==> src/rtl/seq_shifter_pkg.sv <==
// Shared types and constants for the iterative shifter and its 1-bit step datapath.
package seq_shifter_pkg;

    typedef enum logic [1:0] {
        IDLE  = 2'd0,
        SHIFT = 2'd1,
        DONE  = 2'd2
    } state_t;

    localparam logic DIR_RIGHT = 1'b0;
    localparam logic DIR_LEFT  = 1'b1;

endpackage

==> src/rtl/seq_shifter_shift_step.sv <==
// Combinational single-position shift/rotate step; out_bit is the bit ejected from d.
module shift_step
    import seq_shifter_pkg::*;
#(
    parameter int WIDTH = 8
) (
    input  logic [WIDTH-1:0] d,
    input  logic             LR,
    input  logic             AL,
    input  logic             rot,
    output logic [WIDTH-1:0] next_d,
    output logic             out_bit
);

    logic fill;

    // Rotate re-inserts the ejected bit; otherwise left fills zero and right fills per AL.
    always_comb begin
        fill    = 1'b0;
        next_d  = d;
        out_bit = 1'b0;
        if (LR == DIR_LEFT) begin
            out_bit = d[WIDTH-1];
            fill    = rot ? d[WIDTH-1] : 1'b0;
            next_d  = {d[WIDTH-2:0], fill};
        end else begin
            out_bit = d[0];
            fill    = rot ? d[0] : (AL ? d[WIDTH-1] : 1'b0);
            next_d  = {fill, d[WIDTH-1:1]};
        end
    end

endmodule

==> src/rtl/seq_shifter.sv <==
// Multi-cycle shifter: one bit position per clock, start/ready/done handshake,
// registered Moore outputs and a serial output of the last ejected bit.
module seq_shifter
    import seq_shifter_pkg::*;
#(
    parameter int WIDTH = 8,
    parameter int SHW   = 3
) (
    input  logic             clk,
    input  logic             rst_n,
    input  logic             start,
    input  logic [WIDTH-1:0] din,
    input  logic [SHW-1:0]   shamt,
    input  logic             LR,
    input  logic             AL,
    input  logic             rot,
    output logic             ready,
    output logic             busy,
    output logic             done,
    output logic [WIDTH-1:0] dout,
    output logic             ser_out
);

    state_t           state_q, state_d;
    logic [WIDTH-1:0] dout_q, dout_d;
    logic [SHW-1:0]   count_q, count_d;
    logic             ser_q, ser_d;
    logic             lr_q, lr_d;
    logic             al_q, al_d;
    logic             rot_q, rot_d;
    logic             ready_q, ready_d;
    logic             busy_q, busy_d;
    logic             done_q, done_d;

    logic [WIDTH-1:0] step_d;
    logic             step_bit;

    shift_step #(
        .WIDTH (WIDTH)
    ) u_step (
        .d       (dout_q),
        .LR      (lr_q),
        .AL      (al_q),
        .rot     (rot_q),
        .next_d  (step_d),
        .out_bit (step_bit)
    );

    always_comb begin
        state_d = state_q;
        dout_d  = dout_q;
        count_d = count_q;
        ser_d   = ser_q;
        lr_d    = lr_q;
        al_d    = al_q;
        rot_d   = rot_q;
        case (state_q)
            IDLE: begin
                if (start) begin
                    dout_d  = din;
                    count_d = shamt;
                    lr_d    = LR;
                    al_d    = AL;
                    rot_d   = rot;
                    state_d = (shamt == '0) ? DONE : SHIFT;
                end
            end
            SHIFT: begin
                dout_d  = step_d;
                ser_d   = step_bit;
                count_d = count_q - SHW'(1);
                if (count_q == SHW'(1)) begin
                    state_d = DONE;
                end
            end
            DONE: begin
                state_d = IDLE;
            end
            default: begin
                state_d = IDLE;
            end
        endcase
        // Handshake flags are decoded from the next state so they are registered alongside it.
        ready_d = (state_d == IDLE);
        busy_d  = (state_d == SHIFT);
        done_d  = (state_d == DONE);
    end

    always_ff @(posedge clk or negedge rst_n) begin
        if (!rst_n) begin
            state_q <= IDLE;
            dout_q  <= '0;
            count_q <= '0;
            ser_q   <= 1'b0;
            lr_q    <= DIR_RIGHT;
            al_q    <= 1'b0;
            rot_q   <= 1'b0;
            ready_q <= 1'b1;
            busy_q  <= 1'b0;
            done_q  <= 1'b0;
        end else begin
            state_q <= state_d;
            dout_q  <= dout_d;
            count_q <= count_d;
            ser_q   <= ser_d;
            lr_q    <= lr_d;
            al_q    <= al_d;
            rot_q   <= rot_d;
            ready_q <= ready_d;
            busy_q  <= busy_d;
            done_q  <= done_d;
        end
    end

    assign ready   = ready_q;
    assign busy    = busy_q;
    assign done    = done_q;
    assign dout    = dout_q;
    assign ser_out = ser_q;

endmodule

==> config.mk <==
export PLATFORM = asap7
export DESIGN_NAME = seq_shifter
export DESIGN_NICKNAME = d
export VERILOG_FILES = /design/src/rtl/seq_shifter_pkg.sv /design/src/rtl/seq_shifter_shift_step.sv /design/src/rtl/seq_shifter.sv
export SDC_FILE = /design/constraint.sdc
export NUM_CORES = 1
export LEC_CHECK = 0
export BUFFER_PORTS_ARGS = -buffer_cell BUFx2_ASAP7_75t_R
export CAP_MARGIN = 20
export CORE_AREA = 1.5 1.5 8.6 8.8
export CORNER = TC
export DETAILED_ROUTE_END_ITERATION = 7
export DIE_AREA = 0 0 10.1 10.3
export GPL_ROUTABILITY_DRIVEN = 0
export RECOVER_POWER = 25
export SKIP_CTS_REPAIR_TIMING = 1
export SLEW_MARGIN = 5
export SYNTH_ARGS = -nofsm -noshare
export SYNTH_HDL_FRONTEND = slang
export SYNTH_HIERARCHICAL = 1
export SYNTH_MINIMUM_KEEP_SIZE = 0
export SYNTH_SLANG_ARGS = --single-unit
export TNS_END_PERCENT = 5
==> constraint.sdc <==
# times in ps, capacitances in fF
create_clock -name clk -period 380 [get_ports clk]
set_input_delay 19 -clock clk [delete_from_list [all_inputs] [get_ports clk]]
set_output_delay 19 -clock clk [all_outputs]
set_load 2 [all_outputs]
==> results of run 1 <==
layout make-up:
| type | count | area [µm²] | share of cell area (%) |
|---|---|---|---|
| Clock buffer | 4 | 0.394 | 1.89 |
| Inverter | 22 | 1.04 | 4.96 |
| Timing Repair Buffer | 36 | 2.64 | 12.6 |
| Tap cell | 52 | 1.52 | 7.26 |
| Sequential cell | 18 | 6.82 | 32.7 |
| Tie cell | 18 | 0.787 | 3.77 |
| Multi-Input combinational cell | 81 | 7.68 | 36.8 |
cell families (layout without fill, tap and decap cells):
group / after synthesis / in the layout / share of synthesized area (%)
compound gates: 43 / 43 / 27.1
buf+inv: 27 / 62 / 9.36
flops: 18 / 18 / 42.5
other cells: 1 / 18 / 0.272
simple gates: 38 / 38 / 20.8
sequential cells by signal, summed over array words and instances (netlist names):
signal / cells
al_q: 1
lr_q: 1
done: 1
busy: 1
ready: 1
rot_q: 1
ser_out: 1
count_q: 3
dout: 8
cells in the final DEF (no fill, tap or decap), drive strengths merged, types with 3 or more instances in the layout:
| cell | Yosys | routed |
|---|---|---|
| BUF | 5 | 40 |
| AO21 | 25 | 25 |
| INV | 22 | 22 |
| DFFASRHQN | 18 | 18 |
| TIEHI | 1 | 18 |
| AND3 | 12 | 12 |
| OA21 | 11 | 11 |
| NAND2 | 10 | 10 |
| AND2 | 10 | 10 |
| NOR2 | 3 | 3 |
report_power, final:
group,internal (mW),leakage (nW),switching [mW]
registers,0.100,3.18,0.0224
clock network,0.0170,0.443,0.0184
logic,0.141,9.62,0.125
total,0.258,13.3,0.166
layer usage:
| metal | GRT usage (%) | up-vias | wire, µm |
|---|---|---|---|
| M2 | 8.80 | 700 | 141 |
| M1 | - | 505 | - |
| M5 | 1.45 | 0 | 11 |
| M3 | 7.68 | 54 | 168 |
| M4 | 1.78 | 11 | 33 |
| M7 | 0 | - | 0 |
| M6 | 0 | 0 | 0 |
final timing paths:
check,end,slack (ps)
min in group asynchronous,ready,17
max in group asynchronous,count_q[0],315
max,count_q[2],129
min,al_q,4
min reg2reg,dout[6],68
max reg2reg,count_q[2],129
worst reg2reg max path: stages, from the launching register on:
cell and delay (ps):
DFFASRHQNx1 77, INVx4 15, AO21x1 82, AO21x1 39, OA22x2 22
==> out/metrics.csv, run 1 <==
stage;metric;value;unit
run_status;outcome;finished clean;
timing;finalCriticalPeriod;251;ps
clock_network;htree_levels;1;
timing;fin_tns_setup;0;ps
yosys;async_flop_share;100;%
timing;relSlewSlack;45.9;%
yosys;ys_ff_latch;18;
power;max-vdd-ir-drop;3370;µV
yosys;postSynthAreaPerCell;0.126;µm²
die;io_pins;29;
cells_and_area;finish.utilization;42.0;%
detailed_routing;vias;1270;
worst_setup_path;startpoint_type;flip-flop;
detailed_routing;routedWlPerCell;1.53;µm
detailed_routing;drt_iter0_drc;18;
timing;finalHoldViolations;0;
worst_hold_path;min-delay-start;AL;
cells_and_area;finalInstanceArea;20.9;µm²
worst_setup_path;critical_path.startpoint;done;
yosys;synthCells;127;
die;die_y;10.3;µm
worst_setup_path;critPathMostFrequentCell;AO21x1;
yosys;ys_top_cells_by_count;INVx1, AO21x1, DFFASRHQNx1;
grt;grt.total_usage;4.03;%
timing;worstMarginPinSlew;173;ps
worst_setup_path;crit_buf_inv;1;
timing;clock.fmax;3.99;GHz
yosys;synth_top_cell_by_area;DFFASRHQNx1;
worst_setup_path;cp_cell_sequence;INVx4 -> AO21x1 -> AO21x1 -> OA22x2;
cells_and_area;syn2layout_area_growth;30.1;%
detailed_routing;ant_nets;0;
clock_network;cts_tree;done;
clock_network;numClockSinks;18;
yosys;synth_ff_type;DFFASRHQNx1;
grt;grt.overflow.total;0;
worst_hold_path;hold_depth;3;
die;initial_core_util;32.3;%
timing;finalSetupViolations;0;
yosys;ys_seq_area_share;42.5;%
cells_and_area;nets;197;
yosys;synth_top_cell_area_share;42.5;%
detailed_routing;via_per_inst;5.50;
worst_setup_path;end_kind;flip-flop;
job;cap_violations;0;
worst_setup_path;arrival;281;ps
detailed_routing;wl;354;µm
grt;grt_pass1_vias;1193;
placed_design;dp_hpwl;268;µm
timing;finalWorstSetupSlack;129;ps
grt;grt_max_degree;21;
cells_and_area;stdcell_count;231;
clock_network;clk_pin_slew;34;ps
clock_network;clk_path_buf_depth;2;
placed_design;port_buffers;28;
power;powerDensity;20300;nW/µm²
worst_hold_path;min-delay-path-class;in2reg;
power;leakage;13.3;nW
cells_and_area;final_layout_size_suffix_gt1_share;41.9;%
worst_setup_path;crit_family;compound AO/OA/AOI/OAI gates;
yosys;synth_area_leaders;DFFASRHQNx1, AO21x1, OA21x2;
detailed_routing;drcViolationCount;0;
grt;grt_pass1_wl;548;µm
timing;fin_crit_sh;65.9;%
worst_setup_path;r2r-start;done;
worst_setup_path;worstPathRequired;411;ps
detailed_routing;drt_first_pass_iters;2;
worst_setup_path;reg2reg_depth;4;
placed_design;preCtsSetupSlack;136;ps
timing;skew;4.02;ps
worst_setup_path;critPathSlowestCell;AO21x1;
die;die_area;104;µm²
yosys;post-synth-top-count-cell;INVx1;
yosys;synth_warnings;33;
die;rows;26;
die;core_area;49.7;µm²
clock_network;numCtsBuffers;3;
cells_and_area;diodes;0;
worst_setup_path;cp.depth;4;
cells_and_area;nFillCells;281;
worst_setup_path;cp_max_fo;20;
worst_setup_path;slowest_delay;82;ps
yosys;synthesis.area;16.1;µm²
clock_network;ctsRootBufferMaster;BUFx2;
placed_design;dpl_cell_area;20.0;µm²
placed_design;numPlacedInstances;220;
worst_setup_path;critPathKind;reg2reg;
die;dieWidth;10.1;µm
clock_network;clk_latency;46;ps
timing;hold_ws;4.17;ps
yosys;ys_types;21;
timing;grt_setup_unrepaired;no;
power;power.total;0.424;mW
timing;slew_viol_final;0;
Power figures use the tool's default switching activity.
==> run 2: changes to the inputs <==
clock period = 210 ps   (was 380 ps; I/O delays follow)
==> run 2 against run 1 <==
Register-to-register slack worse by 130 ps. Non-clock buffer count up 21. Cell count up 9.1%. Worst hold slack worse by 0.59 ps.
==> out/metrics.csv, run 2 (synthesis gave the netlist of run 1 again) <==
stage;metric;value;unit
timing;finalCriticalPeriod;208;ps
detailed_routing;drcViolationCount;0;
worst_setup_path;end_kind;flip-flop;
clock_network;clk_path_buf_depth;2;
die;dieWidth;10.1;µm
timing;clock.fmax;4.80;GHz
detailed_routing;via_per_inst;5.25;
clock_network;clk_pin_slew;30;ps
worst_setup_path;worstPathRequired;242;ps
timing;grt_setup_unrepaired;yes;
cells_and_area;final_layout_size_suffix_gt1_share;49.5;%
detailed_routing;vias;1324;
worst_setup_path;arrival;241;ps
placed_design;dpl_cell_area;21.0;µm²
power;switching_share;38.2;%
detailed_routing;drt_first_pass_iters;2;
die;die_area;104;µm²
worst_setup_path;cp_cell_sequence;INVx3 -> AND2x2 -> AO22x2 -> AND3x1 -> AO21x1 -> OA21x2;
grt;grt.overflow.total;0;
timing;fin_crit_sh;99.3;%
timing;relSlewSlack;73.7;%
die;core_area;49.7;µm²
worst_setup_path;slowest_delay;68;ps
cells_and_area;largest_reg_flops;8;
grt;grt_pass1_wl;561;µm
worst_setup_path;critPathSlowestCell;DFFASRHQNx1;
cells_and_area;nets;219;
detailed_routing;wl;345;µm
clock_network;numClockSinks;18;
die;initial_core_util;32.3;%
clock_network;cts_tree;done;
placed_design;numPlacedInstances;231;
timing;fin_tns_setup;0;ps
placed_design;dp_hpwl;270;µm
worst_setup_path;crit_family;flip-flops;
cells_and_area;final_common_cell;BUFx2;
power;power.total;0.813;mW
placed_design;port_buffers;28;
power;leakage;15.3;nW
worst_setup_path;cp_max_fo;11;
cells_and_area;diodes;0;
worst_setup_path;startpoint_type;flip-flop;
power;p_clk_share;5.6;%
cells_and_area;nFillCells;299;
timing;hold_ws;3.58;ps
worst_hold_path;min-delay-path-class;in2reg;
die;rows;26;
worst_setup_path;crit_buf_inv;1;
cells_and_area;mostFrequentLayoutCells;BUFx2, AO21x1, DFFASRHQNx1, TIEHIx1, INVx1;
clock_network;htree_levels;1;
power;power.switching;0.310;mW
timing;skew;3.32;ps
timing;slew_viol_final;0;
power;intPower;0.503;mW
timing;worstMarginPinSlew;84.1;ps
worst_setup_path;critPathKind;reg2reg;
grt;grt.total_usage;4.13;%
power;powerDensity;35900;nW/µm²
detailed_routing;ant_nets;0;
grt;grt_max_degree;19;
detailed_routing;routedWlPerCell;1.37;µm
die;io_pins;29;
clock_network;clk_latency;44;ps
cells_and_area;finalInstanceArea;22.6;µm²
grt;grt_pass1_vias;1245;
power;pwr-share-comb;67.0;%
die;die_y;10.3;µm
cells_and_area;stdcell_count;252;
clock_network;ctsRootBufferMaster;BUFx2;
detailed_routing;drt_iter0_drc;28;
timing;finalHoldViolations;0;
timing;finalSetupViolations;0;
cells_and_area;syn2layout_area_growth;41.0;%
run_status;outcome;finished clean;
power;max-vdd-ir-drop;6590;µV
power;seqPwrFrac;27.4;%
clock_network;numCtsBuffers;3;
job;cap_violations;0;
run 2: metal layers:
metal	vias to the layer above	wire, µm	part of all wire [%]	global-route usage, %
M1	548	-	-	-
M2	698	150	43	9.92
M3	65	152	44	6.93
M4	13	32	9.3	1.82
M5	0	10	2.9	1.77
M6	0	0	0	0
M7	-	0	0	0
run 2: worst paths after layout:
path / from / end / slack [ps] / cells past startpoint
worst min-delay path: din[0] / dout[0] / 4 / 3
worst min register to register: dout[6] / dout[6] / 70 / 2
worst max register to register: lr_q / dout[0] / 2 / 6
min in group asynchronous: rst_n / dout[5] / 17 / 4
worst max-delay path: lr_q / dout[0] / 2 / 6
max in group asynchronous: rst_n / ready / 145 / 4
run 2: final cells by class:
cell class	count	area [µm²]	share of cell area (%)
Timing Repair inverter	1	0.0437	0.193
Clock buffer	3	0.219	0.966
Inverter	22	1.09	4.83
Tap cell	52	1.52	6.70
Tie cell	18	0.787	3.48
Multi-Input combinational cell	81	7.70	34.0
Sequential cell	18	6.82	30.2
Timing Repair Buffer	57	4.45	19.7
run 2: through the flow:
step | setup slack [ps] | util, %
floorplan | -0.660 | -
global placement | -3.76 | 42.3
detailed placement | -8.53 | 42.3
CTS | -11.8 | 42.7
global route | -4.22 | 45.6
finish | 1.54 | 45.6
run 2: power groups by stage:
| stage | Sequential, mW | Clock [mW] | Combinational, mW |
|---|---|---|---|
| after floorplan | 0.223 | 0 | 0.415 |
| after global placement | 0.225 | 0 | 0.526 |
| after detailed placement | 0.225 | 0 | 0.530 |
| after CTS | 0.222 | 0.0472 | 0.532 |
| after global routing | 0.226 | 0.0507 | 0.572 |
| final | 0.223 | 0.0453 | 0.545 |
run 2: worst min-delay path: cells and delay by family:
kind / cells / cell delay (ps)
AO/OA/AOI/OAI: 2 / 41
buffers and inverters: 1 / 15
==> run 3: changes to the inputs <==
==> constraint.sdc (replaced) <==
# times in ps, capacitances in fF
create_clock -name clk -period 210 [get_ports clk]
set_input_delay 63 -clock clk [delete_from_list [all_inputs] [get_ports clk]]
set_output_delay 63 -clock clk [all_outputs]
set_load 2 [all_outputs]
==> run 3 against run 2 <==
The flow now finishes with violations (setup timing). Non-clock buffer count is 9 lower. Die area is the same. Critical endpoint is now busy. Worst hold slack better by 18 ps. Routed wire length grew 1.2%. Largest power group unchanged. Largest cell class unchanged. First-iteration DRC count is 32% lower. Cell count is 3.6% lower.
==> out/metrics.csv, run 3 (synthesis gave the netlist of run 1 again) <==
stage;metric;value;unit
grt;grt_pass1_vias;1253;
cells_and_area;diodes;0;
cells_and_area;mostFrequentLayoutCells;BUFx2, AO21x1, DFFASRHQNx1, TIEHIx1, BUFx3;
die;io_pins;29;
worst_setup_path;crit_family;flip-flops;
clock_network;clk_path_buf_depth;2;
detailed_routing;via_per_inst;5.35;
placed_design;dpl_cell_area;21.2;µm²
detailed_routing;vias;1299;
cells_and_area;nets;209;
placed_design;numPlacedInstances;233;
timing;grt_setup_unrepaired;yes;
timing;skew;3.56;ps
die;die_y;10.3;µm
timing;finalHoldViolations;0;
power;leakage;16.8;nW
timing;finalSetupViolations;20;
power;powerDensity;38900;nW/µm²
cells_and_area;finalInstanceArea;23.0;µm²
timing;worstMarginPinSlew;82.9;ps
clock_network;htree_levels;1;
detailed_routing;ant_nets;0;
worst_setup_path;r2r-start;busy;
cells_and_area;stdcell_count;243;
worst_setup_path;r2r_setup_slack;-16;ps
worst_setup_path;critical_path.startpoint;busy;
clock_network;ctsRootBufferMaster;BUFx2;
detailed_routing;drt_first_pass_iters;4;
timing;slew_viol_final;0;
grt;grt_pass1_wl;564;µm
timing;fin_crit_sh;113;%
cells_and_area;final_layout_size_suffix_gt1_share;50.8;%
cells_and_area;finish.utilization;46.4;%
clock_network;clk_pin_slew;33;ps
die;core_area;49.7;µm²
run_status;outcome;finished with violations;
placed_design;port_buffers;28;
worst_setup_path;cp_cell_sequence;INVx2 -> BUFx6f -> BUFx6f;
detailed_routing;drt_iter0_drc;19;
die;dieWidth;10.1;µm
die;die_area;104;µm²
worst_setup_path;crit_buf_inv;3;
cells_and_area;final_common_cell;BUFx2;
die;initial_core_util;32.3;%
worst_setup_path;slowest_delay;75;ps
cells_and_area;largest_reg_flops;8;
job;cap_violations;0;
power;max-vdd-ir-drop;6380;µV
worst_setup_path;critPathSlowestCell;DFFASRHQNx1;
run_status;violations;setup timing;
timing;hold_ws;21.4;ps
grt;grt.total_usage;4.08;%
worst_setup_path;startpoint_type;flip-flop;
detailed_routing;drcViolationCount;0;
detailed_routing;wl;349;µm
worst_setup_path;r2r_end;count_q[2];
timing;finalWorstSetupSlack;-26.4;ps
die;rows;26;
worst_setup_path;crit_end;busy;
power;power.total;0.896;mW
clock_network;numClockSinks;18;
placed_design;dp_hpwl;268;µm
worst_hold_path;min-delay-path-class;in2async;
timing;finalCriticalPeriod;236;ps
clock_network;clk_latency;46;ps
worst_setup_path;arrival;173;ps
worst_setup_path;worstPathRequired;147;ps
worst_setup_path;reg2reg_depth;7;
worst_setup_path;cp_max_fo;4;
worst_setup_path;end_kind;primary output;
clock_network;cts_tree;done;
grt;grt.overflow.total;0;
timing;clock.fmax;4.23;GHz
cells_and_area;syn2layout_area_growth;43.4;%
timing;relSlewSlack;74.1;%
grt;grt_max_degree;19;
worst_setup_path;critPathMostFrequentCell;BUFx6f;
clock_network;numCtsBuffers;3;
detailed_routing;routedWlPerCell;1.44;µm
worst_setup_path;cp.depth;3;
worst_setup_path;critPathKind;reg2out;
## run 3: cell types whose count changed in the layout (fill, tap and decap cells not counted), sizes merged
cell / before / now
BUF: 60 / 52
INV: 23 / 22
## run 3: layout make-up
cell class / count / area [µm²]
clock buffers: 4 / 0.394
well taps: 52 / 1.52
tie cells: 18 / 0.787
repair buffers: 48 / 4.64
multi-input cells: 81 / 7.70
inverters: 22 / 1.17
fillers: 289 / 26.6
flip-flops and latches: 18 / 6.82
## run 3: worst min path at each step
stage / startpoint / to / slack [ps] / cells after the start
finish: rst_n / dout[1] / 21 / 1
detailed placement: ser_out / ser_out / 71 / 2
global placement: dout[6] / dout[6] / 70 / 2
global route: rst_n / dout[2] / 19 / 1
CTS: rst_n / done / 21 / 1
floorplan: rst_n / ready / 36 / 0
## run 3: stage by stage
step | setup TNS, ps | setup WS, ps
after global placement | -7.85 | -3.95
final | -238 | -26.4
after floorplan | -0.660 | -0.660
after global routing | -383 | -32.7
after detailed placement | -48.0 | -9.04
after CTS | -299 | -42.3
## run 3: layer usage
layer	vias to the layer above	track usage, %	routed length [µm]
M6	0	0	0
M4	13	1.58	21
M3	48	7.13	155
M2	709	9.80	158
M5	0	1.57	14
M7	-	0	0
M1	529	-	-
## run 3: report_power, final
group / internal (mW) / total (mW) / switching (mW)
combinational: 0.357 / 0.606 / 0.249
clock: 0.0307 / 0.0632 / 0.0325
sequential: 0.181 / 0.227 / 0.0454
